<file path="config.mk">
export PLATFORM = ihp-sg13g2
export DESIGN_NAME = fifo_ctrl
export DESIGN_NICKNAME = d
export VERILOG_FILES = /design/src/rtl/fifo_ctrl.sv
export SDC_FILE = /design/constraint.sdc
export NUM_CORES = 1
export LEC_CHECK = 0
export BUFFER_PORTS_ARGS = -buffer_cell sg13g2_buf_2
export CAP_MARGIN = 40
export CORE_AREA = 30 30 93 96
export CTS_CLUSTER_SIZE = 8
export DETAILED_ROUTE_END_ITERATION = 10
export DIE_AREA = 0 0 123 126
export PLACE_DENSITY = 0.52
export SYNTH_ARGS = -nofsm -noshare
export SYNTH_HDL_FRONTEND = slang
export SYNTH_SLANG_ARGS = --single-unit
</file>
<file path="constraint.sdc">
create_clock -name clk -period 1.3 [get_ports clk]
set_clock_uncertainty 0.05 [all_clocks]
set_input_delay 0.26 -clock clk [delete_from_list [all_inputs] [get_ports clk]]
set_output_delay 0.26 -clock clk [all_outputs]
set_load 0.02 [all_outputs]
</file>
<file path="src/rtl/fifo_ctrl.sv">
// Pointer and flag controller that turns a combinational-read register file
// into a synchronous FIFO of depth 2**ADDR_WIDTH.
module fifo_ctrl #(
  parameter int ADDR_WIDTH = 2,
  parameter int AF_LEVEL   = 2**ADDR_WIDTH - 1
) (
  input  logic                  clk,
  input  logic                  rst_n,
  input  logic                  wr,
  input  logic                  rd,
  output logic                  wr_en,
  output logic [ADDR_WIDTH-1:0] w_addr,
  output logic [ADDR_WIDTH-1:0] r_addr,
  output logic                  full,
  output logic                  empty,
  output logic                  almost_full,
  output logic [ADDR_WIDTH:0]   count,
  output logic                  overflow,
  output logic                  underflow
);

  localparam logic [ADDR_WIDTH:0] DEPTH_C = (ADDR_WIDTH+1)'(2**ADDR_WIDTH);
  localparam logic [ADDR_WIDTH:0] AF_C    = (ADDR_WIDTH+1)'(AF_LEVEL);

  logic [ADDR_WIDTH-1:0] w_ptr;
  logic [ADDR_WIDTH-1:0] r_ptr;
  logic                  do_wr;
  logic                  do_rd;
  logic [ADDR_WIDTH:0]   count_next;

  // A push into a full FIFO is still taken when the head is popped in the same cycle.
  always_comb begin
    do_wr = wr && (!full || rd);
    do_rd = rd && !empty;
    count_next = count;
    case ({do_wr, do_rd})
      2'b10:   count_next = count + 1'b1;
      2'b01:   count_next = count - 1'b1;
      default: count_next = count;
    endcase
  end

  assign wr_en       = do_wr;
  assign w_addr      = w_ptr;
  assign r_addr      = r_ptr;
  assign almost_full = (count >= AF_C);

  always_ff @(posedge clk or negedge rst_n) begin
    if (!rst_n) begin
      w_ptr     <= '0;
      r_ptr     <= '0;
      count     <= '0;
      full      <= 1'b0;
      empty     <= 1'b1;
      overflow  <= 1'b0;
      underflow <= 1'b0;
    end else begin
      if (do_wr) w_ptr <= w_ptr + 1'b1;
      if (do_rd) r_ptr <= r_ptr + 1'b1;
      count <= count_next;
      full  <= (count_next == DEPTH_C);
      empty <= (count_next == '0);
      // Sticky error flags; a pop on empty is not an error when a write lands alongside it.
      if (wr && !do_wr)           overflow  <= 1'b1;
      if (rd && !do_rd && !do_wr) underflow <= 1'b1;
    end
  end

endmodule

</file>
# --- After elaboration in Yosys (flattened, before gate mapping) ---
# Index checks and enable logic that the tools add are counted.
classes:
  n_addsub: 4
  n_lt_le_gt_ge: 1
  n_eq_ne: 3
  muxes: 1
  n_reduce_logical: 11
op_table:
  columns: ["op", "count"]
  rows:
  - ["3-bit one-hot mux with 2 select lines", 1]
  - ["1-bit logical AND", 5]
  - ["2-bit by 1-bit adder with 2-bit output (second input constant)", 2]
  - ["1-bit logical NOT", 4]
  - ["3-bit by 1-bit adder with 3-bit output (second input constant)", 1]
  - ["3-bit equality test (second input constant)", 1]
  - ["3-bit by 2-bit >= comparator with 1-bit output (second input constant)", 1]
  - ["3-bit logical NOT", 1]
  - ["3-bit by 1-bit subtractor with 3-bit output (second input constant)", 1]
  - ["2-bit by 1-bit equality test with 1-bit output (second input constant)", 1]
  - ["2-bit equality test (second input constant)", 1]
  - ["1-bit logical OR", 1]
word_totals:
  register_bits: 11
  out_inout_bits: 13

# --- Depth between registers and ports, before layout ---
# Gate-level depths: netlist of the first run.
depth:
  word_depth: 6
  ltp_mapped: 6
  ltp_nobuf: 5

# --- Least setup slack after synthesis of the first run ---
# Ideal clock, no wire load.
synth_path:
  path_kind: "input port to flip-flop"
  start: "input rd"
  end: "register w_ptr[1], in the netlist w_addr[1]"
  setup_ns: 0.124
  arrival_ns: 0.847
  t_required_ns: 1.126
  slack_ns: 0.279
  stages: 5
  cell_sequence: "buf_2 -> inv_1 -> a21oi_1 -> nand2_1 -> xnor2_1"
synth_between:
  elab_chain_cells: 2
synth_rtl:
  columns: ["item", "line", "text"]
  rows:
  - ["start, declared", "10", "input logic rd,"]
  - ["1-bit logical OR", "33", "do_wr = wr && (!full || rd);"]
  - ["1-bit logical AND", "33", null]
  - ["named net wr_en", "11", "output logic wr_en,"]
  - ["end signal, assigned", "58", "if (do_wr) w_ptr <= w_ptr + 1'b1;"]
  - ["end, declared", "25", "logic [ADDR_WIDTH-1:0] w_ptr;"]
# The timed path passes the listed nets, and every way through them passes these cells.
# A chain may end at the register's enable or synchronous reset.

# --- Worst setup path after layout of the first run ---
layout_path:
  start: "register count[0]"
  end: "output almost_full"
layout_between:
  elab_chain_cells: 1
layout_rtl:
  columns: ["item", "line", "text"]
  rows:
  - ["start, declared", "17", "output logic [ADDR_WIDTH:0] count,"]
  - ["start signal, assigned", "60", "count <= count_next;"]
  - ["3-bit by 2-bit >= comparator with 1-bit output", "46", "assign almost_full = (count >= AF_C);"]
  - ["end, declared", "16", "output logic almost_full,"]
# No other way between the ends.

==> run_results.csv, run 1 <==
group,metric,value,unit
worst_setup_path,r2r_cells,5,
worst_setup_path,arrival,0.81,ns
timing,drv_fanout,0,
worst_setup_path,r2r_end,"empty",
clock_network,postCtsSetupRepairBufs,0,
timing,max-slew-margin-rel,0.933,
timing,slew_violations,0,
finish,antennaDiodeCount,0,
pwr,power.internal,975,uW
timing,min_period,1.12,ns
route,vias,459,
clock_network,clock-root-buffer,"buf_2",
route,firstDrtPassIters,3,
route,metal4_length,2,um
min_path,holdPathEnd,"w_addr[1]",
floorplan,die_h,126,um
finish,drive_gt1_frac,0.262,
pwr,combPwrFrac,0.380,
route,routed_wl,2.07,mm
timing,grt_setup_unrepaired,"false",
grt,grt_pass1_vias,517,
min_path,hold_path_depth,1,
floorplan,die_w,123,um
synth,yosysWarnings,1,
synth,synthesis.nets,67,
worst_setup_path,critPathKind,"reg -> out",
pwr,clock_power_share,0.086,
pwr,design_power_total,1.44,mW
route,via_per_inst,5.46,
pwr,p_sw_frac,0.323,
timing,finalCritPeriodShare,0.860,
grt,grt_usage,0.0201,
finish,final_cell_mix,"19 x buf_2, 11 x dfrbpq_1, 7 x xnor2_1, 7 x inv_1",
placement,dp_hpwl,1.72,mm
pwr,leakagePower,176,nW
timing,final.setup.tns,0,ns
route,metal2_length,1.09,mm
floorplan,die_area,0.0155,sq mm
synth,ys_ff_latch,11,
route,ant_nets,0,
min_path,hp-start,"w_addr[1]",
floorplan,initial_core_util,0.269,
pwr,peakVddDrop,0.00436,V
synth,avgSynthCellArea,17.1,sq um
timing,fmax,0.894,GHz
clock_network,hold_buffers,0,
timing,worst_slew_pin_slew,0.169,ns
finish,area_growth_syn_to_layout,14.8,%
pwr,p_per_area,1160,mW/mm^2
timing,setup_violations,0,
clock_network,cts_sinks,11,
grt,antenna_found_initial,0,
finish,mostFrequentLayoutCell,"buf_2",
worst_setup_path,cp_max_fo,8,
timing,hold_viol_final,0,
floorplan,fp-row-count,17,
route,drt_iter0_markers,50,
grt,grt_max_degree,9,
finish,fillers,278,
pwr,p_sw,466,uW
synth,synth_area,0.00108,sq mm
worst_setup_path,critPathRequiredTime,0.99,ns
synth,yosysUniqueCellTypes,23,
clock_network,clk_latency,0.17,ns
floorplan,core_area,0.00401,sq mm
clock_network,cts_tree,"done",
worst_setup_path,crit_path_start_kind,"flip-flop",
grt,grt_pass1_wl,3.35,mm
placement,io_buffers,16,
worst_setup_path,worst-r2r-setup-slack,0.23,ns
route,drc,0,
floorplan,nWellTaps,0,
finish,nNetsFinal,89,
synth,syn_inst,63,
min_path,hold_class,"reg -> reg",
pwr,seq_power_share,0.534,
clock_network,post_cts_resized,0,
finish,post-route-util,0.309,
clock_network,path_clk_slew,0.08,ns
clock_network,cts_max_path_buffers,2,
worst_setup_path,critPathLaunch,"count[0]",
flow_run,maxCapViolCount,0,
clock_network,htree_levels,1,
clock_network,cts_buffers,3,
route,wl_metal3,980,um
worst_setup_path,cp-end-kind,"output pin",
synth,synth-seq-area-share,0.500,
worst_setup_path,r2r-start,"count[0]",
placement,gp_congestion,0.501,
grt,grt-ovfl-total,0,
route,wire_per_inst,24.7,um
outcome,status,"finished clean",
floorplan,io_pins,17,
==> state kept, by name, indices dropped and copies added (netlist names) <==
register,count
count,3
w_addr,2
underflow,1
overflow,1
r_addr,2
full,1
empty,1
==> power groups by stage <==
stage	sequential (mW)	clock, mW	combinational, mW
2_1_floorplan	0.833	0	0.320
3_3_place_gp	0.784	0	0.563
5_1_grt	0.788	0.143	0.615
6_report	0.770	0.124	0.547
3_5_place_dp	0.785	0	0.563
4_1_cts	0.776	0.128	0.566
==> synthesized netlist by cell type, drive strengths merged <==
| library cell | instances | share of area |
|---|---|---|
| o21ai | 3 | 0.025 |
| nand2b | 1 | 0.0084 |
| dfrbpq | 11 | 0.50 |
| nand4 | 1 | 0.010 |
| inv | 6 | 0.030 |
| or2 | 2 | 0.017 |
| xor2 | 1 | 0.013 |
| and2 | 2 | 0.019 |
| nand3 | 3 | 0.025 |
| mux2 | 2 | 0.035 |
| nand2 | 4 | 0.027 |
| nor2b | 4 | 0.037 |
| buf | 3 | 0.044 |
| xnor2 | 7 | 0.094 |
| nor2 | 4 | 0.027 |
| a21oi | 4 | 0.034 |
| a21o | 2 | 0.024 |
| a22oi | 3 | 0.030 |
==> final cells by class <==
| class | instances | area (sq um) | area share |
|---|---|---|---|
| clock buffers | 3 | 27.2 | 0.0220 |
| clock inverters | 1 | 5.44 | 0.00440 |
| inverters | 6 | 32.7 | 0.0264 |
| multi-input cells | 43 | 459 | 0.371 |
| flip-flops and latches | 11 | 539 | 0.435 |
| repair buffers | 20 | 174 | 0.141 |
==> how the worst max path moves through the flow <==
stage                       end  cells past startpoint
detailed placement        empty                      7
CTS                 almost_full                      3
finish              almost_full                      3
floorplan             w_addr[1]                      5
global route        almost_full                      3
global placement          empty                      6
==> cell families after synthesis <==
family                    after synthesis  synth area share
and+or+nand+nor                        21             0.170
DFF                                    11             0.500
buffers and inverters                   9            0.0741
muxes                                   2            0.0354
xor gates and xnor gates                8             0.108
AOI/OAI and AO/OA                      12             0.113
==> worst max-delay path, cell delays in order (launching register included) <==
cell and delay (ns):
dfrbpq_1 0.29, and2_2 0.17, or2_1 0.08, buf_2 0.10
==> stage by stage <==
step / instance area (sq um) / std cells / setup slack, ns / hold WS (ns)
finish: 1240 / 84 / 0.182 / 0.236
global route: 1240 / 84 / 0.0824 / 0.254
CTS: 1240 / 84 / 0.161 / 0.244
detailed placement: 1200 / 80 / 0.216 / 0.223
global placement: 1200 / 80 / 0.200 / 0.221
floorplan: 1080 / 63 / 0.279 / 0.268
==> routing by layer <==
| metal | GRT usage | up-vias | part of all wire |
|---|---|---|---|
| Metal5 | 0 | - | 0 |
| Metal3 | 0.0311 | 2 | 0.47 |
| Metal2 | 0.0520 | 200 | 0.53 |
| Metal1 | - | 257 | - |
| Metal4 | 0 | 0 | 0.00097 |
Power figures use the tool's default switching activity.
==> inputs of run 2 (changes only) <==
==> constraint.sdc (replaced) <==
create_clock -name clk -period 1.4 [get_ports clk]
set_clock_uncertainty 0.05 [all_clocks]
set_input_delay 0.28 -clock clk [delete_from_list [all_inputs] [get_ports clk]]
set_output_delay 0.28 -clock clk [all_outputs]
set_load 0.02 [all_outputs]
==> run 2 against run 1 <==
Net effect:
- sequential power down 7.3%
- first-iteration DRC count down 14%
- register-to-register slack better by 0.12 ns
- worst setup slack better by 0.092 ns
- cell area unchanged
- clock-buffer cell count unchanged
- critical endpoint unchanged
- largest power group unchanged
==> run_results.csv, run 2 (synthesized netlist as in run 1, its figures left out) <==
group,metric,value,unit
finish,largest_register_ffs,3,
placement,placed_cells,80,
floorplan,nWellTaps,0,
timing,grt_setup_unrepaired,"false",
finish,post-route-util,0.309,
clock_network,htree_levels,1,
worst_setup_path,cp-end-kind,"output pin",
timing,fmax,0.888,GHz
floorplan,die_h,126,um
min_path,hold_class,"reg -> reg",
clock_network,cts_tree,"done",
worst_setup_path,critPathRequiredTime,1.07,ns
pwr,p_per_area,1080,mW/mm^2
timing,slew_violations,0,
finish,multi_input_area,459,sq um
clock_network,clk_latency,0.16,ns
floorplan,initial_core_util,0.269,
finish,top_register,"count",
placement,gp_congestion,0.497,
route,routed_wl,2.06,mm
placement,detailedPlace.worstSlack,0.277,ns
clock_network,hold_buffers,0,
finish,stdcell_count,84,
placement,io_buffers,16,
worst_setup_path,r2r_cells,5,
timing,layout_setup_ws,0.274,ns
grt,grt_pass1_vias,522,
finish,final_area,0.00124,sq mm
finish,seq_area,539,sq um
worst_setup_path,cp_max_fo,8,
pwr,peakVddDrop,0.00417,V
pwr,leakagePower,177,nW
route,firstDrtPassIters,4,
timing,drv_fanout,0,
floorplan,die_w,123,um
floorplan,core_area,0.00401,sq mm
outcome,status,"finished clean",
timing,final.setup.tns,0,ns
finish,area_growth_syn_to_layout,14.8,%
flow_run,maxCapViolCount,0,
finish,drive_gt1_frac,0.262,
route,vias,458,
clock_network,cts_max_path_buffers,2,
route,wire_per_inst,24.5,um
timing,max-slew-margin-rel,0.922,
grt,grt_max_degree,9,
placement,dp_hpwl,1.72,mm
placement,dpl_cell_area,0.00120,sq mm
grt,grt_pass1_wl,3.32,mm
clock_network,post_cts_resized,0,
min_path,hold_path_depth,1,
grt,grt_usage,0.0198,
grt,antenna_found_initial,0,
finish,fillers,278,
floorplan,die_area,0.0155,sq mm
timing,whs,0.242,ns
pwr,design_power_total,1.33,mW
clock_network,cts_sinks,11,
timing,hold_viol_final,0,
route,drc,0,
clock_network,clock-root-buffer,"buf_2",
worst_setup_path,critPathKind,"reg -> out",
finish,final_cell_mix,"19 x buf_2, 11 x dfrbpq_1, 7 x xnor2_1, 7 x inv_1",
finish,antennaDiodeCount,0,
finish,mostFrequentLayoutCell,"buf_2",
timing,min_period,1.13,ns
timing,finalCritPeriodShare,0.805,
floorplan,fp-row-count,17,
worst_setup_path,crit_path_start_kind,"flip-flop",
clock_network,path_clk_slew,0.07,ns
worst_setup_path,arrival,0.80,ns
clock_network,cts_buffers,3,
clock_network,postCtsSetupRepairBufs,0,
route,ant_nets,0,
timing,setup_violations,0,
finish,nNetsFinal,89,
grt,grt-ovfl-total,0,
route,via_per_inst,5.45,
route,drt_iter0_markers,43,
timing,worst_slew_pin_slew,0.196,ns
floorplan,io_pins,17,
-- run 2: cell counts in the layout (fill, tap and decap cells not counted) --
No cell type changed its count.
-- run 2: worst max-delay path: stages, from the launching register on --
cell and delay (ns):
dfrbpq_1 0.29, and2_2 0.17, or2_1 0.08, buf_2 0.09
-- run 2: path summary, 6_finish.rpt --
| path | to | slack [ns] | start |
|---|---|---|---|
| max in group asynchronous | w_addr[1] | 0.75 | rst_n |
| max reg2reg | empty | 0.35 | count[0] |
| max | almost_full | 0.27 | count[0] |
| min in group asynchronous | count[1] | 0.28 | rst_n |
| min | r_addr[1] | 0.24 | r_addr[1] |
| min reg2reg | r_addr[1] | 0.24 | r_addr[1] |
-- run 2: where the power goes --
group          total, mW  switching, mW  internal, mW
combinational      0.509          0.265         0.244
clock              0.108         0.0633        0.0449
sequential         0.714         0.0968         0.617
-- run 2: routing by layer --
metal   global-route usage  up-vias  wire length (um)  share of wire
Metal1                   -      255                 -              -
Metal2              0.0481      201              1060           0.51
Metal3              0.0331        2               995           0.48
Metal4                   0        0                 5         0.0024
Metal5                   0        -                 0              0
-- run 2: layout make-up --
cell class	instances	share of cell area
Timing Repair Buffer	20	0.141
Multi-Input combinational cell	43	0.371
Clock inverter	1	0.00440
Clock buffer	3	0.0220
Inverter	6	0.0264
Sequential cell	11	0.435
==> inputs of run 3 (changes only) <==
==> constraint.sdc (replaced) <==
create_clock -name clk -period 1.2 [get_ports clk]
set_clock_uncertainty 0.05 [all_clocks]
set_input_delay 0.24 -clock clk [delete_from_list [all_inputs] [get_ports clk]]
set_output_delay 0.24 -clock clk [all_outputs]
set_load 0.02 [all_outputs]
==> run 3 against run 2 <==
Net effect:
- cell count unchanged
- die area unchanged
- register-to-register slack got worse by 0.21 ns
- utilization unchanged
- routed wire length increased by 3.1%
- worst hold slack got worse by 0.0035 ns
- clock power increased by 18%
- critical path type unchanged
==> run_results.csv, run 3 (synthesized netlist as in run 1, its figures left out) <==
group,metric,value,unit
outcome,status,"finished clean",
worst_setup_path,cp_max_fo,8,
placement,io_buffers,16,
timing,hold_viol_final,0,
finish,antennaDiodeCount,0,
finish,final_cell_mix,"19 x buf_2, 11 x dfrbpq_1, 7 x xnor2_1, 7 x inv_1",
route,drc,0,
finish,stdcell_count,84,
route,vias,484,
clock_network,post_cts_resized,0,
clock_network,clock-root-buffer,"buf_2",
pwr,leakagePower,179,nW
worst_setup_path,arrival,0.79,ns
worst_setup_path,critPathKind,"reg -> out",
finish,nNetsFinal,89,
floorplan,fp-row-count,17,
placement,detailedPlace.worstSlack,0.141,ns
pwr,power.internal,1.06,mW
worst_setup_path,critPathRequiredTime,0.91,ns
clock_network,htree_levels,1,
timing,grt_setup_unrepaired,"false",
finish,area_growth_syn_to_layout,14.8,%
floorplan,nWellTaps,0,
clock_network,hold_buffers,0,
clock_network,path_clk_slew,0.06,ns
timing,finalCritPeriodShare,0.899,
timing,final.setup.tns,0,ns
timing,drv_fanout,0,
grt,grt_pass1_wl,3.42,mm
route,drt_iter0_markers,65,
finish,mostFrequentLayoutCell,"buf_2",
pwr,seq_power_share,0.536,
worst_setup_path,crit_path_start_kind,"flip-flop",
worst_setup_path,cpMaxStageDelayCell,"dfrbpq_1",
timing,setup_violations,0,
finish,largest_register_ffs,3,
route,firstDrtPassIters,4,
grt,grt_pass1_vias,515,
pwr,combPwrFrac,0.383,
flow_run,maxCapViolCount,0,
clock_network,clk_latency,0.16,ns
pwr,peakVddDrop,0.00486,V
clock_network,cts_max_path_buffers,2,
worst_setup_path,cp_slowest_stage_delay,0.29,ns
finish,post-route-util,0.309,
timing,min_period,1.08,ns
worst_setup_path,worstPathCellList,"and2_2 > or2_1 > buf_2",
floorplan,core_area,0.00401,sq mm
grt,antenna_found_initial,0,
placement,dp_hpwl,1.69,mm
timing,max-slew-margin-rel,0.932,
grt,grt-ovfl-total,0,
floorplan,die_w,123,um
placement,placed_cells,80,
timing,worst_slew_pin_slew,0.170,ns
clock_network,cts_sinks,11,
grt,grt_usage,0.0205,
worst_setup_path,critPathTopFamily,"flip-flops",
worst_setup_path,path_buf_inv,1,
timing,whs,0.238,ns
finish,top_register,"count",
pwr,clock_power_share,0.081,
worst_setup_path,cp-end-kind,"output pin",
pwr,p_sw_frac,0.322,
floorplan,initial_core_util,0.269,
route,via_per_inst,5.76,
route,wire_per_inst,25.3,um
floorplan,die_h,126,um
timing,slew_violations,0,
finish,drive_gt1_frac,0.262,
grt,grt_max_degree,9,
min_path,hold_class,"reg -> reg",
clock_network,cts_tree,"done",
floorplan,die_area,0.0155,sq mm
floorplan,io_pins,17,
clock_network,cts_buffers,3,
timing,layout_setup_ws,0.121,ns
pwr,p_per_area,1260,mW/mm^2
placement,gp_congestion,0.498,
route,routed_wl,2.12,mm
timing,fmax,0.927,GHz
clock_network,postCtsSetupRepairBufs,0,
pwr,p_sw,501,uW
route,ant_nets,0,
-- run 3: metal layers --
| layer | GRT usage | share of wire | routed length (um) | up-vias |
|---|---|---|---|---|
| Metal1 | - | - | - | 256 |
| Metal2 | 0.0526 | 0.52 | 1100 | 215 |
| Metal3 | 0.0320 | 0.47 | 1000 | 13 |
| Metal4 | 0 | 0.011 | 23 | 0 |
| Metal5 | 0 | 0 | 0 | - |
-- run 3: power by group through the flow --
stage	Combinational, mW	Clock [mW]	Sequential [mW]
after floorplan	0.347	0	0.902
after global placement	0.606	0	0.847
after detailed placement	0.609	0	0.848
after CTS	0.617	0.135	0.838
after global routing	0.663	0.149	0.855
final	0.596	0.127	0.836
-- run 3: cell type report --
type | count | area, sq um
clock inverter | 1 | 5.44
multi-input combinational | 43 | 459
timing repair buffer | 20 | 174
clock buffer | 3 | 27.2
fill | 272 | 2770
sequential | 11 | 539
inverter | 6 | 32.7
-- run 3: path summary, 6_finish.rpt --
kind	start	to	slack, ns	depth (start not counted)
setup / recovery	count[0]	almost_full	0.12	3
hold / removal	r_addr[1]	r_addr[1]	0.24	1
setup reg to reg	count[0]	empty	0.14	5
hold reg to reg	r_addr[1]	r_addr[1]	0.24	1
max in group asynchronous	rst_n	w_addr[1]	0.63	2
min in group asynchronous	rst_n	count[1]	0.26	1
-- run 3: stage by stage --
stage                     instance area [sq um]  total power, mW
final                                      1240             1.56
after detailed placement                   1200             1.46
after global placement                     1200             1.45
after CTS                                  1240             1.59
after floorplan                            1080             1.25
after global routing                       1240             1.67
